### src/rtl/vga_scan_timing.sv
// 640x480@60 VGA scan generator: pixel/line counters, active-low syncs, frame strobe,
// a frame-rate flash square wave and a sticky start-up-delay flag for the renderers.
module vga_scan_timing #(
    parameter int H_ACTIVE     = 640,
    parameter int H_FP         = 16,
    parameter int H_SYNC       = 96,
    parameter int H_BP         = 48,
    parameter int V_ACTIVE     = 480,
    parameter int V_FP         = 10,
    parameter int V_SYNC       = 2,
    parameter int V_BP         = 33,
    parameter int FLASH_FRAMES = 15,
    parameter int START_FRAMES = 120
) (
    input  logic       clk,
    input  logic       reset_n,
    input  logic       restart,
    output logic [9:0] hOutQ,
    output logic [9:0] vOutQ,
    output logic       Hsync,
    output logic       Vsync,
    output logic       activeVideo,
    output logic       frame,
    output logic       syncFlash,
    output logic       doneCount
);

    localparam int H_TOTAL = H_ACTIVE + H_FP + H_SYNC + H_BP;
    localparam int V_TOTAL = V_ACTIVE + V_FP + V_SYNC + V_BP;

    localparam logic [9:0] H_LAST     = 10'(H_TOTAL - 1);
    localparam logic [9:0] V_LAST     = 10'(V_TOTAL - 1);
    localparam logic [9:0] H_VIS      = 10'(H_ACTIVE);
    localparam logic [9:0] V_VIS      = 10'(V_ACTIVE);
    localparam logic [9:0] HS_START   = 10'(H_ACTIVE + H_FP);
    localparam logic [9:0] HS_END     = 10'(H_ACTIVE + H_FP + H_SYNC);
    localparam logic [9:0] VS_START   = 10'(V_ACTIVE + V_FP);
    localparam logic [9:0] VS_END     = 10'(V_ACTIVE + V_FP + V_SYNC);

    // Flash counter only has to reach FLASH_FRAMES-1; keep at least one bit.
    localparam int FW = (FLASH_FRAMES > 1) ? $clog2(FLASH_FRAMES) : 1;
    localparam logic [FW-1:0] FLASH_LAST = FW'(FLASH_FRAMES - 1);
    localparam logic [7:0]    START_CNT  = 8'(START_FRAMES);

    logic [FW-1:0] flash_cnt;
    logic [7:0]    start_cnt;

    always_ff @(posedge clk or negedge reset_n) begin
        if (!reset_n) begin
            hOutQ <= '0;
            vOutQ <= '0;
        end else if (hOutQ == H_LAST) begin
            hOutQ <= '0;
            vOutQ <= (vOutQ == V_LAST) ? '0 : vOutQ + 10'd1;
        end else begin
            hOutQ <= hOutQ + 10'd1;
        end
    end

    // Decodes of the registered counters only, so they line up with hOutQ/vOutQ.
    assign Hsync       = !((hOutQ >= HS_START) && (hOutQ < HS_END));
    assign Vsync       = !((vOutQ >= VS_START) && (vOutQ < VS_END));
    assign activeVideo = (hOutQ < H_VIS) && (vOutQ < V_VIS);
    assign frame       = (hOutQ == H_LAST) && (vOutQ == V_LAST);

    always_ff @(posedge clk or negedge reset_n) begin
        if (!reset_n) begin
            flash_cnt <= '0;
            syncFlash <= 1'b0;
        end else if (frame) begin
            if (flash_cnt == FLASH_LAST) begin
                flash_cnt <= '0;
                syncFlash <= ~syncFlash;
            end else begin
                flash_cnt <= flash_cnt + FW'(1);
            end
        end
    end

    // restart wins over a coincident frame; once done, the counter parks.
    always_ff @(posedge clk or negedge reset_n) begin
        if (!reset_n) begin
            start_cnt <= '0;
            doneCount <= 1'b0;
        end else if (restart) begin
            start_cnt <= '0;
            doneCount <= 1'b0;
        end else if (frame && !doneCount) begin
            start_cnt <= start_cnt + 8'd1;
            if (start_cnt + 8'd1 == START_CNT) begin
                doneCount <= 1'b1;
            end
        end
    end

endmodule

### config.mk
export PLATFORM = ihp-sg13g2
export DESIGN_NAME = vga_scan_timing
export DESIGN_NICKNAME = d
export VERILOG_FILES = /design/src/rtl/vga_scan_timing.sv
export SDC_FILE = /design/constraint.sdc
export NUM_CORES = 1
export LEC_CHECK = 0
export BUFFER_PORTS_ARGS = -buffer_cell sg13g2_buf_4
export CAP_MARGIN = 15
export CORE_MARGIN = 22
export CORE_UTILIZATION = 40
export CTS_BUF_LIST = sg13g2_buf_4 sg13g2_buf_8 sg13g2_buf_16
export DETAILED_ROUTE_END_ITERATION = 10
export GPL_TIMING_DRIVEN = 1
export SLEW_MARGIN = 40
export SYNTH_ARGS = -nofsm -noshare
export SYNTH_HDL_FRONTEND = slang
export SYNTH_SLANG_ARGS = --single-unit
### constraint.sdc
create_clock -name clk -period 1.61 [get_ports clk]
set_input_delay 0.322 -clock clk [delete_from_list [all_inputs] [get_ports clk]]
set_output_delay 0.322 -clock clk [all_outputs]
set_load 0.01 [all_outputs]
==> qor.yml, run 1 <==
grt_first_pass_wirelength_mm: 8.91
synth_nets: 184
combPwrFrac_pct: 1.1
antenna_found_initial: 0
seq_power_share_pct: 72.1
min_period_ns: 1.50
antennaDiodeCount: 0
start_kind: "flop"
drtPass1Iterations: 3
die_area_um2: 17800
clockBufferDepth: 2
synth_cell_types: 31
syn_area_um2: 3190
drt-total-wl_mm: 5.38
crit_arrival_ns: 1.18
numPortBuffers: 28
ys_seq_area_share_pct: 52.2
seq_area_um2: 1680
finalPower_mw: 1.57
clk_pin_slew_worst_paths_ns: 0.04
ys_seq_elements: 34
fin_crit_sh_pct: 93.2
criticalPathCategory: "reg2out"
die_w_um: 133
finalWeightedCongestion: 0.498
layout_commonest_cell: "buf_4"
final_cell_mix: "buf_4, dfrbpq_1, o21ai_1"
nWellTaps: 0
ant_nets: 0
worstPathMaxFanout: 6
vias_per_cell: 5.94
htreeDepth: 3
final_area_um2: 3830
wl_per_cell_um: 22.8
grt_usage_pct: 4.53
final_cells: 236
fillers: 476
switchingPower_mw: 0.218
vias: 1403
hold_class: "in2reg"
numCtsBuffers: 9
worst_pin_slew_ns: 0.289
insertion_delay_ns: 0.22
power.density_nw_per_um2: 410
hpwl_mm: 4.08
die_y_um: 133
wl_metal4_um: 25
placeableCoreArea_um2: 7720
drt_iter0_drc: 38
layout-area-overhead-vs-synth_pct: 20.1
root_buffer: "buf_4"
final-hold-violation-count: 0
drive_gt1_share_pct: 23.3
holdWs_ns: 0.244
cts_num_sinks: 34
drv_cap: 0
synthCells: 181
required_ns: 1.29
rows: 23
yosysWarnings: 1
grt_pass1_vias: 1490
avgSynthCellArea_um2: 17.6
power_frac_clock_pct: 26.8
grt_max_degree: 9
leakage_nw: 259
route.metal3.wl_mm: 2.46
crit_path_end_kind: "output port"
max_freq_mhz: 666
grt_overflow_total: 0
start_util_pct: 41.3
multi_input_area_um2: 1390
drv_slew: 0
cts_tree: "done"
status: "completed"
drv_fanout: 0
switching_share_pct: 13.9
timing.slew.headroom_pct: 88.5
clock_skew_ns: 0.00521
wl_metal2_mm: 2.90
worst_ir_drop_vdd_mv: 3.10
fin_nets: 235
drc: 0
placed_cell_area_um2: 3610
boundaryPins: 29
internal_power_mw: 1.35
setup_viol: 0
dp_cells: 216
-- final cells by class --
type / instances / share of cell area [%]
Clock buffer: 9 / 3.41
Clock inverter: 6 / 0.852
Inverter: 10 / 1.75
Multi-Input combinational cell: 132 / 36.4
Sequential cell: 34 / 43.8
Timing Repair Buffer: 45 / 13.9
-- metal layers --
layer   GRT usage [%]  part of all wire, %  up-vias
Metal2           11.5                   54      635
Metal4              0                 0.46        0
Metal1              -                    -      766
Metal5              0                    0        -
Metal3           7.11                   46        2
-- metrics by stage --
stage / setup WS, ns / TNS, ns / utilization, %
floorplan: 0.364 / 0 / -
global placement: 0.211 / 0 / 46.8
detailed placement: 0.152 / 0 / 46.8
CTS: 0.0437 / 0 / 49.0
global route: -0.00311 / -0.00311 / 49.6
finish: 0.109 / 0 / 49.6
-- final timing paths --
path,from,to,cells past startpoint,slack [ns]
hold / removal,restart,start_cnt[1],2,0.24
hold reg to reg,syncFlash,syncFlash,1,0.28
min in group asynchronous,reset_n,start_cnt[3],1,0.31
setup / recovery,vOutQ[9],frame,5,0.11
max in group asynchronous,reset_n,vOutQ[9],3,0.86
setup reg to reg,vOutQ[1],start_cnt[7],6,0.19
-- cells in the mapped netlist, drive strengths merged --
library cell / number / area [um^2]
nor3: 7 / 63.5
inv: 10 / 67.1
nand2: 16 / 116
buf: 5 / 74.4
nor4: 6 / 109
nand3: 17 / 154
or3: 2 / 25.4
a21oi: 9 / 81.6
o21ai: 18 / 163
or4: 5 / 74.4
and4: 2 / 30.8
nor2b: 6 / 54.4
mux2: 2 / 36.3
xor2: 4 / 58.1
xnor2: 13 / 189
a221oi: 1 / 14.5
a21o: 1 / 12.7
nand4: 4 / 43.5
nand3b: 1 / 12.7
nor2: 12 / 90.7
dfrbpq: 34 / 1670
and2: 2 / 18.1
or2: 3 / 27.2
nand2b: 1 / 9.07
-- power groups by stage --
stage	registers [mW]	logic [mW]	clock network (mW)
after floorplan	1.14	0.00283	0
after global placement	1.14	0.0185	0
after detailed placement	1.14	0.0182	0
after CTS	1.13	0.0184	0.432
after global routing	1.13	0.0199	0.468
final	1.13	0.0180	0.421
-- state kept, by name, indices dropped and copies added (netlist names) --
| name | cells |
|---|---|
| start_cnt | 8 |
| hOutQ | 10 |
| flash_cnt | 4 |
| syncFlash | 1 |
| vOutQ | 10 |
| doneCount | 1 |
-- critical path, stage by stage (launching register included) --
cell and delay, ns:
dfrbpq_1 0.24, nor2b_2 0.15, nand3_1 0.12, or4_2 0.32
inv_8 0.04, buf_4 0.09
-- repair_timing --
action / CTS / global route
pin swaps: 1 / 5
setup buffers: 1 / 4
gates resized for setup: 1 / 8
setup endpoints to repair: 1 / 1
hold buffers: 0 / 0
-- cells by family (layout without fill, tap and decap cells) --
family                    count (synthesis)  after routing  share of synthesized area, %
AOI/OAI and AO/OA                        29             29                          8.53
xor gates and xnor gates                 17             17                          7.73
buffers and inverters                    15             70                          4.43
DFF                                      34             34                          52.2
muxes                                     2              2                          1.14
and+or+nand+nor                          84             84                          26.0
Note: power is estimated with default switching activity, not from simulation.
==> run 2, diff against run 1 <==
--- a/config.mk
+++ b/config.mk
@@ -5,6 +5,7 @@
 export SDC_FILE = /design/constraint.sdc
 export NUM_CORES = 1
 export LEC_CHECK = 0
+export ABC_AREA = 1
 export BUFFER_PORTS_ARGS = -buffer_cell sg13g2_buf_4
 export CAP_MARGIN = 15
 export CORE_MARGIN = 22
==> qor.yml, run 2 <==
drv_slew: 0
synth_common_cells: "inv_1, dfrbpq_1, nand2_1"
ys_seq_elements: 34
cts_num_sinks: 34
worst_slack_ns: 0.133
grt_pass1_vias: 1410
path_buf_inv: 2
layout-area-overhead-vs-synth_pct: 20.5
vias_per_cell: 5.29
worst_pin_slew_ns: 0.250
layout_commonest_cell: "inv_1"
die_w_um: 133
numPortBuffers: 28
ant_nets: 0
boundaryPins: 29
crit_arrival_ns: 1.15
seq_area_um2: 1670
leakage_nw: 256
avgSynthCellArea_um2: 14.9
drv_fanout: 0
worstPathMaxFanout: 4
multi_input_area_um2: 1300
wl_metal2_mm: 2.88
htreeDepth: 3
final-hold-violation-count: 0
setup_tns_ns: 0
ys_seq_area_share_pct: 52.2
yosys.area.top_type: "dfrbpq_1"
vias: 1428
start_util_pct: 41.3
rows: 23
antennaDiodeCount: 0
wl_per_cell_um: 20.2
grt_overflow_total: 0
synth_top_area_share_pct: 52.2
fin_crit_sh_pct: 91.7
placeableCoreArea_um2: 7720
fin_nets: 269
drc: 0
clk_pin_slew_worst_paths_ns: 0.04
ctsHoldBuffers: 0
clockBufferDepth: 2
min_period_ns: 1.48
setup_viol: 0
yosysWarnings: 1
grt_first_pass_wirelength_mm: 8.63
max_freq_mhz: 677
clock_skew_ns: 0.00404
worst_ir_drop_vdd_mv: 7.65
synth_nets: 217
final_area_um2: 3840
timing.slew.headroom_pct: 90.0
synthCells: 214
synth_most_common_cell: "inv_1"
final_cell_mix: "inv_1, buf_4, dfrbpq_1"
drtPass1Iterations: 4
pre_cts_slack_ns: 0.172
synthTopCellsByArea: "dfrbpq_1, nand2_1, inv_1"
drv_cap: 0
largest_registers: "hOutQ x10, vOutQ x10, start_cnt x8"
die_y_um: 133
fillers: 476
path_cells: "nand2_2, nor2b_2, nand3_1, nor2_2, nand2_1, inv_2, buf_4"
status: "completed"
root_buffer: "buf_4"
finalWeightedCongestion: 0.500
drive_gt1_share_pct: 17.4
wl_metal4_um: 7
synth-main-ff-cell: "dfrbpq_1"
critPathSlowestCell: "dfrbpq_1"
grt_max_degree: 9
start_kind: "flop"
nWellTaps: 0
synth_cell_types: 22
insertion_delay_ns: 0.22
hold_class: "in2reg"
drt-total-wl_mm: 5.45
required_ns: 1.29
syn_area_um2: 3190
numCtsBuffers: 9
hpwl_mm: 4.24
antenna_found_initial: 0
die_area_um2: 17800
grt_usage_pct: 4.50
route.metal3.wl_mm: 2.56
crit_family: "simple AND/OR/NAND/NOR gates"
finalPower_mw: 1.57
rsz0062_at_grt: "false"
placed_cell_area_um2: 3660
crit_path_end_kind: "output port"
criticalPathCategory: "reg2out"
power.density_nw_per_um2: 409
drt_iter0_drc: 45
cts_tree: "done"
cpPeakStageDelay_ns: 0.23
-- run 2: cell count changes after synthesis, moves of 4 or more --
cell	delta
a21oi_1	-4
inv_1	+27
nand2_1	+15
nor2_1	+12
nor3_1	+10
nor4_2	-4
o21ai_1	-8
or4_1	-4
-- run 2: layout make-up --
type	count	share of cell area [%]
Timing Repair Buffer	42	13.3
Clock inverter	6	0.849
Clock buffer	9	3.40
Inverter	37	5.33
Multi-Input combinational cell	142	33.7
Sequential cell	34	43.4
-- run 2: logic make-up after synthesis --
kind of cell	synth area share, %
AND/OR/NAND/NOR	29.6
buffers and inverters	7.11
flip-flops	52.2
AO/OA/AOI/OAI	4.66
XOR/XNOR	6.37
-- run 2: what timing repair did --
item / in CTS / in global routing
gates resized for setup: 0 / 2
setup buffers: 1 / 2
endpoints found under the setup margin: 1 / 1
pin swaps: 1 / 0
hold endpoints to repair: 0 / 0
-- run 2: path summary, 6_finish.rpt --
| check | start | to | slack, ns | cells after the start |
|---|---|---|---|---|
| worst max register to register | hOutQ[1] | start_cnt[5] | 0.21 | 10 |
| worst min-delay path | restart | doneCount | 0.25 | 2 |
| worst min register to register | hOutQ[0] | hOutQ[0] | 0.28 | 1 |
| max in group asynchronous | reset_n | hOutQ[3] | 0.92 | 3 |
| min in group asynchronous | reset_n | start_cnt[6] | 0.29 | 1 |
| worst max-delay path | hOutQ[1] | frame | 0.13 | 7 |
-- run 2: worst reg2reg max path, stage by stage (launching register included) --
cell      delay, ns
dfrbpq_1       0.23
nand2_2        0.08
nor2b_2        0.05
nand3_1        0.15
nor2_2         0.10
buf_1          0.15
nand3_1        0.14
nand2_2        0.06
buf_1          0.16
nand2_1        0.09
o21ai_1        0.05
-- run 2: power breakdown --
group / internal, mW / switching, mW
combinational: 0.00562 / 0.0162
sequential: 1.13 / 0.0000000759
clock: 0.216 / 0.202
-- run 2: metal layers --
metal   up-vias  part of all wire [%]  track usage, %
Metal2      604                    53            10.3
Metal3        2                    47            7.97
Metal1      822                     -               -
Metal5        -                     0               0
Metal4        0                  0.13               0
-- run 2: per-stage QoR --
step,cells,util (%),hold WS [ns]
floorplan,214,-,0.285
finish,270,49.8,0.247
global placement,252,47.4,0.281
global route,270,49.8,0.225
CTS,268,49.6,0.239
detailed placement,252,47.4,0.286
==> run 3, diff against run 2 <==
--- a/config.mk
+++ b/config.mk
@@ -13,6 +13,7 @@
 export CTS_BUF_LIST = sg13g2_buf_4 sg13g2_buf_8 sg13g2_buf_16
 export DETAILED_ROUTE_END_ITERATION = 10
 export GPL_TIMING_DRIVEN = 1
+export PLACE_DENSITY_LB_ADDON = 0.3
 export SLEW_MARGIN = 40
 export SYNTH_ARGS = -nofsm -noshare
 export SYNTH_HDL_FRONTEND = slang
==> constraint.sdc (replaced) <==
create_clock -name clk -period 1.29 [get_ports clk]
set_input_delay 0.258 -clock clk [delete_from_list [all_inputs] [get_ports clk]]
set_output_delay 0.258 -clock clk [all_outputs]
set_load 0.01 [all_outputs]
==> qor.yml, run 3 (synthesized netlist as in run 2, its figures left out) <==
timing.slew.headroom_pct: 90.4
layout-area-overhead-vs-synth_pct: 25.8
crit_arrival_ns: 0.97
cts_tree: "done"
clk_pin_slew_worst_paths_ns: 0.04
holdWs_ns: 0.179
drv_fanout: 0
max_freq_mhz: 815
grt_overflow_total: 0
htreeDepth: 3
crit_path_end_kind: "output port"
worst_slack_ns: 0.0631
final-hold-violation-count: 0
numPortBuffers: 28
cpPeakStageDelay_ns: 0.21
vias_per_cell: 5.25
drc: 0
numCtsBuffers: 9
placeableCoreArea_um2: 7720
hold_class: "in2reg"
finalPower_mw: 1.98
placed_cell_area_um2: 3720
clock_skew_ns: 0.00724
setup_viol: 0
seq_power_share_pct: 71.5
path_cells: "nand2_1, inv_1, nand3_1, nor2_2, nand2_2, inv_4, buf_4"
boundaryPins: 29
largest_registers: "hOutQ x10, vOutQ x10, start_cnt x8"
power_frac_clock_pct: 27.1
start_util_pct: 41.3
worst_ir_drop_vdd_mv: 6.98
drt_iter0_drc: 74
final_area_um2: 4010
drtPass1Iterations: 4
rsz0062_at_grt: "true"
antenna_found_initial: 0
layout_commonest_cell: "inv_1"
critPathSlowestCell: "dfrbpq_2"
drv_slew: 0
die_y_um: 133
crit_family: "simple AND/OR/NAND/NOR gates"
criticalPathCategory: "reg2out"
worst_pin_slew_ns: 0.241
seq_area_um2: 1690
pre_cts_slack_ns: 0.0617
nWellTaps: 0
setup_tns_ns: 0
grt_max_degree: 9
cts_num_sinks: 34
path_buf_inv: 3
status: "completed"
drt-total-wl_mm: 5.75
required_ns: 1.03
vias: 1507
min_period_ns: 1.23
wl_per_cell_um: 20.0
internal_power_mw: 1.69
fillers: 478
root_buffer: "buf_4"
die_area_um2: 17800
grt_first_pass_wirelength_mm: 9.22
start_kind: "flop"
worstPathMaxFanout: 5
final_cell_mix: "inv_1, buf_4, nand2_1"
drive_gt1_share_pct: 21.6
fin_crit_sh_pct: 95.1
die_w_um: 133
ant_nets: 0
leakage_nw: 245
rows: 23
insertion_delay_ns: 0.23
finalWeightedCongestion: 0.502
switching_share_pct: 14.5
grt_usage_pct: 4.69
switchingPower_mw: 0.287
combPwrFrac_pct: 1.4
fin_nets: 286
ctsHoldBuffers: 0
clockBufferDepth: 2
grt_pass1_vias: 1541
antennaDiodeCount: 0
multi_input_area_um2: 1320
hpwl_mm: 4.41
drv_cap: 0
power.density_nw_per_um2: 493
[run 3: layout make-up]
type | instances | share of cell area, %
sequential | 34 | 42.0
inverter | 37 | 5.20
clock buffer | 9 | 3.25
timing repair buffer | 59 | 15.9
clock inverter | 6 | 0.814
multi-input combinational | 142 | 32.9
[run 3: final timing paths]
kind                           start  slack (ns)      endpoint  cells after the start
min in group asynchronous    reset_n        0.24  flash_cnt[1]                      1
max reg2reg                 vOutQ[8]        0.07  start_cnt[5]                      7
max                         hOutQ[9]        0.06         frame                      7
min                          restart        0.18     doneCount                      2
min reg2reg                syncFlash        0.28     syncFlash                      1
max in group asynchronous    reset_n        0.74      vOutQ[6]                      2
[run 3: stage by stage]
step	cells	utilization [%]
finish	287	52.0
global route	287	52.0
global placement	262	48.2
CTS	278	50.5
detailed placement	262	48.2
floorplan	214	-
[run 3: what timing repair did]
item / 4_1_cts / 5_1_grt
endpoints found under the setup margin: 1 / 10
setup buffers: 2 / 9
pin swaps: 1 / 6
gates resized for setup: 3 / 17
[run 3: worst register-to-register path, delay by kind of cell (launching register included)]
family	cells	stage delay (ns)
and+or+nand+nor	5	0.72
buffers and inverters	1	0.11
DFF	1	0.22
AOI/OAI and AO/OA	1	0.06
[run 3: layer usage]
| metal | share of wire [%] | wire (um) | GRT usage (%) | vias up |
|---|---|---|---|---|
| Metal1 | - | - | - | 854 |
| Metal2 | 52 | 2980 | 10.9 | 647 |
| Metal3 | 48 | 2750 | 8.15 | 6 |
| Metal4 | 0.26 | 15 | 0 | 0 |
| Metal5 | 0 | 0 | 0 | - |
[run 3: power by group through the flow]
stage               Clock (mW)  Sequential, mW  Combinational [mW]
floorplan                    0            1.43             0.00399
global placement             0            1.43              0.0283
detailed placement           0            1.43              0.0279
CTS                      0.548            1.41              0.0280
global route             0.590            1.41              0.0314
finish                   0.536            1.41              0.0284
